<file path="src/rtl/byte_stripe_ctrl.sv">
`default_nettype none
// ============================================================================
//  Module      : byte_stripe_ctrl
//  Description : Stripes a byte stream into lane0/lane1 pairs. Odd-length
//                packets and stalled half-pairs are completed with PAD_BYTE.
//                A single-entry output register with valid/ready backpressure
//                allows back-to-back delivery and acceptance with no bubble.
//  Revision    : 1.0 - initial release
// ============================================================================
module byte_stripe_ctrl #(
    parameter logic [7:0]  PAD_BYTE = 8'hF7,
    parameter int unsigned TIMEOUT  = 16
) (
    input  logic        clk,
    input  logic        reset,
    input  logic [7:0]  in_data,
    input  logic        in_valid,
    input  logic        in_last,
    output logic        in_ready,
    output logic [7:0]  lane0,
    output logic [7:0]  lane1,
    output logic        lanes_valid,
    input  logic        lanes_ready,
    output logic [15:0] pair_count,
    output logic [15:0] pad_count
);

    // Idle count at which the timeout fires: the pad pair appears in the
    // cycle right after the TIMEOUT-th idle HALF cycle.
    localparam logic [7:0] c_IDLE_LAST = 8'(TIMEOUT - 1);

    typedef enum logic [1:0] {
        S_EMPTY = 2'd0,
        S_HALF  = 2'd1,
        S_FULL  = 2'd2
    } state_t;

    state_t      state_q, state_d;
    logic [7:0]  hold_q,  hold_d;
    logic [7:0]  lane0_q, lane0_d;
    logic [7:0]  lane1_q, lane1_d;
    logic [7:0]  idle_q,  idle_d;
    logic [15:0] pair_q,  pair_d;
    logic [15:0] pad_q,   pad_d;

    logic w_accept;
    logic w_deliver;

    assign in_ready    = (state_q != S_FULL) || lanes_ready;
    assign lanes_valid = (state_q == S_FULL);
    assign lane0       = lane0_q;
    assign lane1       = lane1_q;
    assign pair_count  = pair_q;
    assign pad_count   = pad_q;

    assign w_accept  = in_valid && in_ready;
    assign w_deliver = (state_q == S_FULL) && lanes_ready;

    // State and datapath registers; reset discards any held byte or pair.
    always_ff @(posedge clk) begin
        if (reset) begin
            state_q <= S_EMPTY;
            hold_q  <= 8'h00;
            lane0_q <= 8'h00;
            lane1_q <= 8'h00;
            idle_q  <= 8'h00;
            pair_q  <= 16'h0000;
            pad_q   <= 16'h0000;
        end else begin
            state_q <= state_d;
            hold_q  <= hold_d;
            lane0_q <= lane0_d;
            lane1_q <= lane1_d;
            idle_q  <= idle_d;
            pair_q  <= pair_d;
            pad_q   <= pad_d;
        end
    end

    // Next-state logic: pair assembly, padding, timeout and delivery.
    always_comb begin
        state_d = state_q;
        hold_d  = hold_q;
        lane0_d = lane0_q;
        lane1_d = lane1_q;
        idle_d  = idle_q;
        pair_d  = pair_q;
        pad_d   = pad_q;

        case (state_q)
            S_EMPTY: begin
                if (w_accept) begin
                    if (in_last) begin
                        lane0_d = in_data;
                        lane1_d = PAD_BYTE;
                        pad_d   = pad_q + 16'd1;
                        state_d = S_FULL;
                    end else begin
                        hold_d  = in_data;
                        idle_d  = 8'h00;
                        state_d = S_HALF;
                    end
                end
            end

            S_HALF: begin
                if (w_accept) begin
                    // Second byte completes the pair whatever in_last says.
                    lane0_d = hold_q;
                    lane1_d = in_data;
                    state_d = S_FULL;
                end else if (idle_q == c_IDLE_LAST) begin
                    lane0_d = hold_q;
                    lane1_d = PAD_BYTE;
                    pad_d   = pad_q + 16'd1;
                    state_d = S_FULL;
                end else begin
                    idle_d = idle_q + 8'd1;
                end
            end

            S_FULL: begin
                if (w_deliver) begin
                    pair_d  = pair_q + 16'd1;
                    lane0_d = 8'h00;
                    lane1_d = 8'h00;
                    state_d = S_EMPTY;
                    // A byte taken in the delivery cycle is handled as if
                    // arriving in EMPTY, so the stream sees no bubble.
                    if (w_accept) begin
                        if (in_last) begin
                            lane0_d = in_data;
                            lane1_d = PAD_BYTE;
                            pad_d   = pad_q + 16'd1;
                            state_d = S_FULL;
                        end else begin
                            hold_d  = in_data;
                            idle_d  = 8'h00;
                            state_d = S_HALF;
                        end
                    end
                end
            end

            default: begin
                state_d = S_EMPTY;
                lane0_d = 8'h00;
                lane1_d = 8'h00;
            end
        endcase
    end

endmodule
`default_nettype wire

</file>
<file path="config.mk">
export PLATFORM = ihp-sg13g2
export DESIGN_NAME = byte_stripe_ctrl
export DESIGN_NICKNAME = d
export VERILOG_FILES = /design/src/rtl/byte_stripe_ctrl.sv
export SDC_FILE = /design/constraint.sdc
export NUM_CORES = 1
export LEC_CHECK = 0
export BUFFER_PORTS_ARGS = -buffer_cell sg13g2_buf_4
export CAP_MARGIN = 20
export CORE_UTILIZATION = 39
export CTS_BUF_LIST = sg13g2_buf_16
export DETAILED_ROUTE_END_ITERATION = 12
export PLACE_DENSITY_LB_ADDON = 0.1
export SLEW_MARGIN = 20
export SYNTH_ARGS = -nofsm -noshare
export SYNTH_HDL_FRONTEND = slang
export SYNTH_SLANG_ARGS = --single-unit
</file>
<file path="constraint.sdc">
create_clock -name clk -period 1.3 [get_ports clk]
set_input_delay 0.13 -clock clk [delete_from_list [all_inputs] [get_ports clk]]
set_output_delay 0.13 -clock clk [all_outputs]
set_load 0.005 [all_outputs]
</file>
* Word-level counts from Yosys, hierarchy flattened
Cells that the tools add are included.
** Word-level totals
- Register bits :: 66
- Input port bits :: 13
** Operators by class
- $add $sub $neg :: 3
- Equality and inequality tests :: 11
- Reductions and logical operators :: 12
- Mux-type cells :: 39
** Operators with widths (count)
- 8-bit 2-to-1 mux :: 22
- 16-bit 2-to-1 mux :: 5
- 8-bit one-hot mux with 3 select lines :: 3
- 16-bit one-hot mux with 3 select lines :: 1
- 16-bit by 1-bit adder with 16-bit output, second input constant :: 2
- 8-bit one-hot mux with 2 select lines :: 1
- 2-bit 2-to-1 mux :: 6
- 2-bit inequality test, second input constant :: 6
- 4-bit AND reduction :: 3
- 8-bit by 1-bit adder with 8-bit output, second input constant :: 1
- 8-bit by 4-bit equality test with 1-bit output, second input constant :: 1
- 2-bit one-hot mux with 3 select lines :: 1
- 2-bit AND reduction :: 2
- 3-bit inequality test, second input constant :: 1
- 3-bit AND reduction :: 1
- 3-bit nonzero test :: 1
- 2-bit by 1-bit equality test with 1-bit output, second input constant :: 1
- 2-bit equality test, second input constant :: 1
- 1-bit logical AND :: 2
- 2-bit logical NOT :: 1
- 2-bit by 1-bit inequality test with 1-bit output, second input constant :: 1
- 2-bit nonzero test :: 1
- 1-bit logical OR :: 1

* Depth between registers and ports, before layout
Gate-level depths: netlist (run 1).
- Depth in word-level cells :: 6
- Mapped depth :: 8
- Depth with buffers taken out :: 5

* Least setup slack after synthesis (run 1)
OpenSTA, ideal clock, no wires.
- Kind :: register -> register
- Start :: reg idle_q[2]
- End :: reg pad_q[12] (netlist: pad_count[12])
- Path slack :: -0.039 ns
- Arrival :: 1.217 ns
- Period minus slack after synthesis :: 1.339 ns
- Buffers on the path :: 0
- Stages on the path, launching flop included :: 6
- Library setup time :: 0.122 ns
- Required time :: 1.178 ns
- Path through :: dfrbpq_1 nand4_1 nor4_2 a21oi_2 nor4_1 mux2_1
** On the way
- Word-level cells in the longest chain between the ends :: 3
** RTL lines
- from (decl) :: line 42 : logic [7:0] idle_q, idle_d;
- from (signal assigned) :: line 74 : idle_q <= idle_d;
- 8-bit by 4-bit equality test with 1-bit output :: line 112 : end else if (idle_q == c_IDLE_LAST) begin
- 2-bit inequality test (no line)
- 4-bit AND reduction (no line)
- to (signal assigned) :: line 76 : pad_q <= pad_d;
- to (decl) :: line 44 : logic [15:0] pad_q, pad_d;
Every way passes these cells.
A chain may end at the register's enable or synchronous reset.

* Final worst setup path (run 1)
- Start :: reg idle_q[0]
- End :: reg pad_q[3] (netlist: pad_count[3])
The elaborated chain is that of the path after synthesis.

==> results.md, run 1 <==
- Seq/Total Area, Yosys: 0.522
- Biggest cell delay along the critical path: 0.24 ns
- Crit path max-delay family: simple AND/OR/NAND/NOR gates
- Post-synthesis register bit count: 66
- Detailed Routing Iterations Pass 1: 4
- CP Class: reg -> reg
- Post-Synthesis Cells: 382
- Reg2reg end: pad_count[3]
- Share of cells above drive strength 1: 0.208
- Routed WL: 12700 um
- Max-fanout violation count: 1
- Slew Viols, Final: 0
- Clk_skew: 0.0153 ns
- Setup TNS: -0.0653 ns
- Final WS setup: -0.0252 ns
- Arrival @ worst endpoint: 1.43 ns
- Tcrit/Tclk final: 1.02
- Vias in the first global route: 3144
- Critical path's most frequent cell: buf_8
- HPWL after DPL: 9650 um
- Least-Margin Pin Slew: 0.306 ns
- CP endpoint kind: register
- GRT Total Usage: 0.0677
- Pin count of the biggest net entering global routing: 17
- Via/cell ratio: 5.28
- Startpoint Class: register
- Crit-path slowest cell: nor4_2
- Top FF cell, synth: dfrbpq_1
- Synth cell types: 29
- Post-Syn Area: 0.00620 mm^2
- Final setup vio count: 7
- Port bufs: 62
- Site Rows: 32
- CTS clk-pin slew, worst paths: 0.02 ns
- Violated checks: fanout limit, setup timing
- CTS Buf Count: 17
- Critical path buffer and inverter count: 2
- Endpoint, Worst Hold: pair_count[4]
- Syn avg cell area: 16.2 um^2
- Tap Cells: 0
- Worst-Skew Late Latency: 0.22 ns
- Max-cap violations: 0
- Depth of the CTS H-tree: 4
- Fmax: 755 MHz
- Status: finished, violations left
- Worst hold slack: 0.0810 ns
- Hold WC Path Type: in -> reg
- CP Cell Sequence: nand4_1 > nor4_2 > a21oi_2 > buf_8 > buf_8 > nor3_2 > mux2_1
- IO Pins: 63
- Min cycle time layout: 1.33 ns
- FF-to-FF Start: idle_q[0]
- DIE WIDTH: 161 um
- Routed len/inst: 21.6 um
- Die H: 161 um
- Routed via count: 3094
- Root Driver: buf_16
- CORE AREA: 0.0152 mm^2
- Finished layout cell area: 0.00901 mm^2
- Initial DRC Count: 139
- Max-slew headroom: 0.878
- Hold Violations, Final: 0
- Area grow syn2layout: 45.3%
- Gpl congestion: 0.486
- Flop-to-flop setup slack: -0.03 ns
- Critical Path Fanout Max: 8
- Hold_buf cts: 0
- Max clock buf depth: 2
- DR DRC count: 0
- Ys Warns: 1
- Diodes inserted: 0
- Initial core utilization: 0.407
- DP Worst Slack: -0.0183 ns
- WHS Path Cells: 2
- Die Area: 0.0259 mm^2
- Final #Nets: 587
- Reg2Reg Depth: 7
- CTS tree: done
- Initial antenna violation count: 0
- Peak VDD IR: 11.2 mV
- WP data required: 1.40 ns
- CTS sink count: 66
- Global-route wire length before repair: 20200 um
- Remaining Overflow, GRT: 0
- Min-delay src: reset
- Post-DP Area: 0.00783 mm^2
- P per Cell Area: 668 mW/mm^2
- Pleak: 446 nW
- ANT nets after route: 0
- Unrepaired setup endpoints after global routing: yes
repair_timing:
action                     4_1_cts  5_1_grt
setup buffers                    2        9
resized for setup                1       43
setup endpoints to repair        7       35
pin swaps                        0       29
metal layers:
metal | vias to the layer above | share of wire | routed length [um] | track usage
Metal5 | - | 0 | 0 | 0
Metal4 | 0 | 0.011 | 133 | 0
Metal3 | 35 | 0.42 | 5350 | 0.102
Metal2 | 1359 | 0.57 | 7170 | 0.178
Metal1 | 1700 | - | - | -
per-stage QoR:
| stage | utilization | std cells | power, mW |
|---|---|---|---|
| 5_1_grt | 0.592 | 586 | 6.20 |
| 2_1_floorplan | - | 447 | 3.11 |
| 4_1_cts | 0.572 | 579 | 6.00 |
| 3_3_place_gp | 0.515 | 546 | 3.30 |
| 6_report | 0.592 | 586 | 6.01 |
| 3_5_place_dp | 0.515 | 546 | 3.30 |
power by group:
part	switching, mW	internal, mW	total [mW]
Clock	0.762	1.91	2.68
Sequential	0.0315	2.86	2.89
Combinational	0.240	0.208	0.447
Yosys cell counts, types with 2 or more instances:
master,number,area (um^2)
dfrbpq_1,66,3230
a21oi_1,41,372
nor2_1,39,283
nand2_1,37,269
inv_1,28,152
o21ai_1,22,200
nand4_1,16,174
nor3_1,16,145
buf_1,14,102
nand3_1,14,127
nor2b_1,14,127
xnor2_1,12,174
xor2_1,11,160
or3_1,9,114
a221oi_1,8,116
buf_2,6,54.4
mux2_1,6,109
nor4_1,6,65.3
nand2b_1,3,27.2
or4_1,3,43.5
and4_1,2,29.0
nor4_2,2,43.5
cells in the final DEF (no fill, tap or decap), types with 5 or more instances in the layout:
cell type and count:
a21oi_1 29, a21oi_2 13, a221oi_1 8, buf_1 49
buf_16 17, buf_2 10, buf_4 63, buf_8 7
dfrbpq_1 65, inv_1 42, mux2_1 6, nand2_1 35
nand3_1 14, nand4_1 16, nor2_1 39, nor2b_1 14
nor3_1 12, nor4_2 5, o21ai_1 22, or3_1 9
tiehi 66, xnor2_1 12, xor2_1 11
area by class of cell:
| cell class | instances | area (um^2) |
|---|---|---|
| fill | 819 | 6200 |
| inverter | 28 | 152 |
| clock buffer | 17 | 771 |
| multi-input combinational | 266 | 2770 |
| sequential | 66 | 3240 |
| timing repair buffer | 129 | 1530 |
| tie | 66 | 479 |
| clock inverter | 14 | 76.2 |
registers in the layout, summed over array words and instances, names as in the netlist:
| signal | count |
|---|---|
| pad_count | 16 |
| pair_count | 16 |
| hold_q | 8 |
| idle_q | 8 |
| lane0 | 8 |
| lane1 | 8 |
| state_q | 2 |
logic make-up after synthesis:
kind of cell,count (synthesis),share of synthesized area
simple gates,164,0.239
compound gates,73,0.115
flops,66,0.522
buf+inv,49,0.0521
xor+xnor,23,0.0539
mux,6,0.0176
other cells,1,0.00117
worst reg2reg max path, stage delays in order (launching register included):
cell and delay [ns]:
dfrbpq_2 0.18, nand4_1 0.19, nor4_2 0.24, a21oi_2 0.17
buf_8 0.13, buf_8 0.08, nor3_2 0.07, mux2_1 0.17
worst max path at each step:
stage              start            end  slack [ns]  cells after the start
2_1_floorplan  idle_q[2]  pad_count[12]       0.005                      5
3_3_place_gp   idle_q[3]   pad_count[5]        0.03                      7
3_5_place_dp   idle_q[3]   pad_count[4]       -0.02                      5
4_1_cts        idle_q[3]   pad_count[4]       0.004                      5
5_1_grt        idle_q[0]   pad_count[8]       -0.09                      7
6_report       idle_q[0]   pad_count[3]       -0.03                      7
Note: power is estimated with default switching activity, not from simulation.
==> inputs of run 2 (changes only) <==
--- a/config.mk
+++ b/config.mk
@@ -5,6 +5,7 @@
 export SDC_FILE = /design/constraint.sdc
 export NUM_CORES = 1
 export LEC_CHECK = 0
+export ABC_AREA = 1
 export BUFFER_PORTS_ARGS = -buffer_cell sg13g2_buf_4
 export CAP_MARGIN = 20
 export CORE_UTILIZATION = 39
==> results.md, run 2 <==
- Initial antenna violation count: 0 (unchanged)
- Critical Path Fanout Max: 3 (was 8)
- Hold Violations, Final: 0 (unchanged)
- CP Class: reg -> reg (unchanged)
- Die H: 155 um (was 161 um)
- Routed WL: 11900 um (was 12700 um)
- Synth area leader: dfrbpq_1 (unchanged)
- Hold WC Path Type: in -> reg (unchanged)
- P per Cell Area: 674 mW/mm^2 (was 668 mW/mm^2)
- Site Rows: 31 (was 32)
- Post-Synthesis Cells: 353 (was 382)
- Sequential share of power: 0.481 (was 0.480)
- Final WS setup: -0.0674 ns (was -0.0252 ns)
- Share of cells above drive strength 1: 0.307 (was 0.208)
- Util after Layout: 0.637 (was 0.592)
- Reg2Reg Depth: 11 (was 7)
- Final setup vio count: 11 (was 7)
- Yosys top cell area share: 0.575 (was 0.522)
- Remaining Overflow, GRT: 0 (unchanged)
- Pin count of the biggest net entering global routing: 17 (unchanged)
- Startpoint Class: register (unchanged)
- DIE WIDTH: 155 um (was 161 um)
- DR DRC count: 0 (unchanged)
- Worst-Skew Late Latency: 0.21 ns (was 0.22 ns)
- Hold_buf cts: 0 (unchanged)
- Pleak: 391 nW (was 446 nW)
- Post-Syn Area: 0.00562 mm^2 (was 0.00620 mm^2)
- Post-synthesis register bit count: 66 (unchanged)
- Unrepaired setup endpoints after global routing: yes (unchanged)
- Setup TNS: -0.299 ns (was -0.0653 ns)
- ANT nets after route: 0 (unchanged)
- P_sw: 1.01 mW (was 1.03 mW)
- Port bufs: 62 (unchanged)
- Clk_skew: 0.00556 ns (was 0.0153 ns)
- Seq/Total Area, Yosys: 0.575 (was 0.522)
- Max clock buf depth: 2 (unchanged)
- Commonest cells after routing, fill and taps aside: 66 x tiehi, 63 x buf_4, 62 x buf_1 (was 66 x tiehi, 65 x dfrbpq_1, 63 x buf_4)
- CORE AREA: 0.0140 mm^2 (was 0.0152 mm^2)
- Synth area leaders: dfrbpq_1 58%, a21oi_1 6.6%, nor3_1 6.3%, nor2_1 6.1%, o21ai_1 4.7% (was dfrbpq_1 52%, a21oi_1 6.0%, nor2_1 4.6%, nand2_1 4.3%, o21ai_1 3.2%)
- Gpl congestion: 0.473 (was 0.486)
- Synth cell count leaders: 66 x dfrbpq_1, 47 x nor2_1, 41 x a21oi_1, 40 x inv_1, 39 x nor3_1 (was 66 x dfrbpq_1, 41 x a21oi_1, 39 x nor2_1, 37 x nand2_1, 28 x inv_1)
- Tcrit/Tclk final: 1.05 (was 1.02)
- Status: finished, violations left (unchanged)
- Synth cell types: 22 (was 29)
- CTS Buf Count: 17 (unchanged)
- WHS Path Cells: 2 (unchanged)
- Ys Warns: 1 (unchanged)
- Final #Nets: 584 (was 587)
- CTS sink count: 66 (unchanged)
- Top FF cell, synth: dfrbpq_1 (unchanged)
- IO Pins: 63 (unchanged)
- Vias in the first global route: 2947 (was 3144)
- CTS tree: done (unchanged)
- Clk pwr share: 0.446 (was 0.445)
- Area grow syn2layout: 58.7% (was 45.3%)
- HPWL after DPL: 8590 um (was 9650 um)
- Max-cap violations: 0 (unchanged)
- Max-slew headroom: 0.881 (was 0.878)
- Commonest non-fill, non-tap cell in the layout: tiehi (unchanged)
- Root Driver: buf_16 (unchanged)
- Fmax: 731 MHz (was 755 MHz)
- CP endpoint kind: register (unchanged)
- Depth of the CTS H-tree: 4 (unchanged)
- Initial DRC Count: 99 (was 139)
- Max-fanout violation count: 1 (unchanged)
- Cell-internal power: 5.00 mW (was 4.98 mW)
- Arrival @ worst endpoint: 1.45 ns (was 1.43 ns)
- Slew Viols, Final: 0 (unchanged)
- Initial core utilization: 0.401 (was 0.407)
- Peak VDD IR: 10.1 mV (was 11.2 mV)
- Least-Margin Pin Slew: 0.299 ns (was 0.306 ns)
- WP data required: 1.39 ns (was 1.40 ns)
- Top-count cell post-synth: dfrbpq_1 (unchanged)
- Diodes inserted: 0 (unchanged)
- Tap Cells: 0 (unchanged)
- Min cycle time layout: 1.37 ns (was 1.33 ns)
- Routed via count: 2907 (was 3094)
- Proportion of power drawn by combinational gates: 0.073 (was 0.074)
- Violated checks: fanout limit, setup timing (unchanged)
- Via/cell ratio: 4.98 (was 5.28)
- Global-route wire length before repair: 18100 um (was 20200 um)
- GRT Total Usage: 0.0672 (was 0.0677)
- Detailed Routing Iterations Pass 1: 4 (unchanged)
- Routed len/inst: 20.3 um (was 21.6 um)
- Die Area: 0.0240 mm^2 (was 0.0259 mm^2)
- Switching Fraction: 0.168 (was 0.172)
- CTS clk-pin slew, worst paths: 0.02 ns (about the same)
- Syn avg cell area: 15.9 um^2 (was 16.2 um^2)
- Total power: 6.01 mW (about the same)
[run 2: cell count changes after synthesis, moves of 8 or more]
cell	previous run	this run
nor3_1	16	39
a221oi_1	8	0
or3_1	9	0
nand4_1	16	6
xor2_1	11	0
inv_1	28	40
xnor2_1	12	0
nor2_1	39	47
nand2_1	37	22
[run 2: logic make-up after synthesis]
logic type	count (synthesis)	synth area share
buffers and inverters	52	0.0552
AND/OR/NAND/NOR	156	0.240
other	1	0.00129
flip-flops	66	0.575
AO/OA/AOI/OAI	78	0.128
[run 2: final timing paths]
kind / slack, ns / to / from
setup / recovery: -0.07 / pad_count[12] / idle_q[1]
hold / removal: 0.08 / lane1[3] / reset
hold reg to reg: 0.29 / hold_q[7] / hold_q[7]
setup reg to reg: -0.07 / pad_count[12] / idle_q[1]
[run 2: through the flow]
step	cell area, um^2	hold slack, ns	std cells	worst slack (ns)
floorplan	6110	0.229	418	-0.0779
global placement	7390	0.278	525	-0.0313
detailed placement	7390	0.282	525	-0.0660
CTS	8370	0.0743	568	-0.0535
global route	8920	0.0780	584	-0.179
finish	8920	0.0817	584	-0.0674
[run 2: final cells by class]
cell class,instances,area [um^2]
clock buffer,17,771
clock inverter,15,81.6
fill,696,5090
inverter,41,241
multi-input combinational,234,2360
sequential,66,3240
tie,66,479
timing repair buffer,145,1740
[run 2: layer usage]
layer / vias to the layer above / GRT usage / routed length, um
Metal5: - / 0 / 0
Metal4: 0 / 0 / 77
Metal3: 22 / 0.0998 / 4910
Metal2: 1261 / 0.178 / 6870
Metal1: 1624 / - / -
[run 2: power groups by stage]
stage	clock network, mW	registers [mW]	logic (mW)
after global routing	2.82	2.90	0.480
after global placement	0	2.91	0.350
after detailed placement	0	2.91	0.352
after CTS	2.73	2.89	0.364
after floorplan	0	2.91	0.159
final	2.68	2.89	0.436
[run 2: what timing repair did]
item,4_1_cts,5_1_grt
setup buffers,11,20
pin swaps,9,24
setup endpoints to repair,8,46
gates cloned,0,0
resized for setup,9,81
[run 2: critical path, stage by stage, from the launching register on]
cell	delay (ns)
dfrbpq_2	0.19
nand2_2	0.09
nor3_2	0.10
nand3_1	0.11
nand2_2	0.07
buf_2	0.08
nand2_2	0.07
nor3_2	0.13
nand2_2	0.09
nor4_2	0.17
buf_1	0.12
nor3_2	0.03
==> inputs of run 3 (changes only) <==
--- a/config.mk
+++ b/config.mk
@@ -11,7 +11,7 @@
 export CORE_UTILIZATION = 39
 export CTS_BUF_LIST = sg13g2_buf_16
 export DETAILED_ROUTE_END_ITERATION = 12
-export PLACE_DENSITY_LB_ADDON = 0.1
+export PLACE_DENSITY_LB_ADDON = 0.08
 export SLEW_MARGIN = 20
 export SYNTH_ARGS = -nofsm -noshare
 export SYNTH_HDL_FRONTEND = slang
==> results.md, run 3 (synthesized netlist as in run 2, its figures left out) <==
- FF-to-FF Start: state_q[1] (was idle_q[1])
- Status: finished, violations left (unchanged)
- Filler instances: 739 (was 696)
- Flop-to-flop setup slack: -0.02 ns (was -0.07 ns)
- Remaining Overflow, GRT: 0 (unchanged)
- CTS tree: done (unchanged)
- CTS Buf Count: 17 (unchanged)
- Pin count of the biggest net entering global routing: 17 (unchanged)
- Global-route wire length before repair: 18000 um (was 18100 um)
- Critical Path Fanout Max: 5 (was 3)
- DP Worst Slack: -0.0389 ns (was -0.0660 ns)
- Total power: 5.93 mW (was 6.01 mW)
- Violated checks: fanout limit, setup timing (unchanged)
- DIE WIDTH: 155 um (unchanged)
- Unrepaired setup endpoints after global routing: yes (unchanged)
- Least-Margin Pin Slew: 0.257 ns (was 0.299 ns)
- Reg2Reg Depth: 12 (was 11)
- Slew Viols, Final: 0 (unchanged)
- CTS clk-pin slew, worst paths: 0.02 ns (about the same)
- Peak VDD IR: 8.09 mV (was 10.1 mV)
- Area grow syn2layout: 50.6% (was 58.7%)
- Endpoint, Worst Hold: state_q[0] (was lane1[3])
- Startpoint Class: register (unchanged)
- Vias in the first global route: 2927 (was 2947)
- GRT Total Usage: 0.0663 (was 0.0672)
- CP Class: reg -> reg (unchanged)
- Initial antenna violation count: 0 (unchanged)
- Hold_buf cts: 0 (unchanged)
- Depth of the CTS H-tree: 4 (unchanged)
- Site Rows: 31 (unchanged)
- P per Cell Area: 701 mW/mm^2 (was 674 mW/mm^2)
- Max-cap violations: 0 (unchanged)
- Arrival @ worst endpoint: 1.41 ns (was 1.45 ns)
- Reg2reg end: pair_count[15] (was pad_count[12])
- Port bufs: 62 (unchanged)
- Via/cell ratio: 4.96 (was 4.98)
- HPWL after DPL: 8670 um (was 8590 um)
- Tap Cells: 0 (unchanged)
- Initial core utilization: 0.401 (unchanged)
- Max-fanout violation count: 1 (unchanged)
- Initial DRC Count: 122 (was 99)
- Commonest non-fill, non-tap cell in the layout: tiehi (unchanged)
- Commonest cells after routing, fill and taps aside: 66 x tiehi, 64 x dfrbpq_1, 62 x buf_4 (was 66 x tiehi, 63 x buf_4, 62 x buf_1)
- Routed len/inst: 19.8 um (was 20.3 um)
- CORE AREA: 0.0140 mm^2 (unchanged)
- Detailed Routing Iterations Pass 1: 4 (unchanged)
- Final WS setup: -0.0185 ns (was -0.0674 ns)
- Share of cells above drive strength 1: 0.216 (was 0.307)
- IO Pins: 63 (unchanged)
- Gpl congestion: 0.474 (was 0.473)
- Die Area: 0.0240 mm^2 (unchanged)
- Finished layout cell area: 0.00847 mm^2 (was 0.00892 mm^2)
- Min-delay src: reset (unchanged)
- Worst hold slack: 0.0840 ns (was 0.0817 ns)
- Pleak: 407 nW (was 391 nW)
- Hold Violations, Final: 0 (unchanged)
- WHS Path Cells: 2 (unchanged)
- Min cycle time layout: 1.32 ns (was 1.37 ns)
- Max-slew headroom: 0.898 (was 0.881)
- Clk_skew: 0.00416 ns (was 0.00556 ns)
- Final setup vio count: 2 (was 11)
- Routed via count: 2844 (was 2907)
- Post-DP Area: 0.00745 mm^2 (was 0.00739 mm^2)
- Die H: 155 um (unchanged)
- Root Driver: buf_16 (unchanged)
- Hold WC Path Type: in -> reg (unchanged)
- DR DRC count: 0 (unchanged)
- Final #Nets: 574 (was 584)
- CTS sink count: 66 (unchanged)
- ANT nets after route: 0 (unchanged)
- Tcrit/Tclk final: 1.01 (was 1.05)
- Routed WL: 11300 um (was 11900 um)
- Worst-Skew Late Latency: 0.21 ns (about the same)
- CP endpoint kind: register (unchanged)
- Diodes inserted: 0 (unchanged)
- Fmax: 758 MHz (was 731 MHz)
- WP data required: 1.39 ns (about the same)
- Max clock buf depth: 2 (unchanged)
[run 3: cell count changes in the layout (fill, tap and decap cells not counted), moves of 4 or more]
cell | previous run | this run
nor2_1 | 28 | 43
nor2_2 | 23 | 8
nor3_1 | 19 | 33
nor3_2 | 23 | 9
buf_8 | 11 | 4
nor2b_1 | 6 | 11
nor2b_2 | 6 | 1
nand2_1 | 13 | 17
nand2_2 | 11 | 7
[run 3: what timing repair did]
action / CTS / global route
pin swaps: 1 / 5
setup buffers: 6 / 7
endpoints found under the setup margin: 6 / 35
gates resized for setup: 3 / 17
[run 3: worst max path at each step]
stage / to / slack, ns / from
after floorplan: pair_count[15] / -0.08 / state_q[1]
after global placement: pad_count[14] / -0.03 / state_q[0]
after detailed placement: pad_count[14] / -0.04 / pad_count[0]
after CTS: pair_count[15] / -0.01 / state_q[1]
after global routing: pair_count[15] / -0.12 / state_q[0]
final: pair_count[15] / -0.02 / state_q[1]
[run 3: cell type report]
| type | count | area (um^2) | area share |
|---|---|---|---|
| multi-input combinational | 234 | 2160 | 0.255 |
| inverter | 41 | 230 | 0.0272 |
| sequential | 66 | 3240 | 0.382 |
| tie | 66 | 479 | 0.0566 |
| clock buffer | 17 | 771 | 0.0911 |
| clock inverter | 14 | 76.2 | 0.00900 |
| timing repair buffer | 135 | 1510 | 0.178 |
[run 3: routing by layer]
metal	global-route usage	vias to the layer above	wire length (um)
Metal1	-	1603	-
Metal4	0	0	123
Metal3	0.103	23	4840
Metal2	0.169	1218	6360
Metal5	0	-	0
[run 3: critical path: stages (launching register included)]
cell and delay (ns):
dfrbpq_2 0.19, inv_4 0.03, nor2_2 0.06, nand2_2 0.06, nor2_2 0.07, nand4_1 0.14
nor3_2 0.10, nand4_1 0.11, buf_2 0.12, nor3_2 0.14, nand3_1 0.10, nand2_1 0.05
nor2_1 0.04
[run 3: report_power, final]
part           total [mW]  switching, mW  internal [mW]
clock                2.67          0.758           1.92
sequential           2.89         0.0344           2.86
combinational       0.368          0.192          0.176
total                5.93          0.984           4.95
[run 3: stage by stage]
stage,cells,TNS [ns],util
final,573,-0.0232,0.605
after global routing,573,-2.10,0.605
after CTS,567,-0.0261,0.596
after detailed placement,530,-0.0884,0.532
after global placement,530,-0.0450,0.532
after floorplan,418,-0.200,-
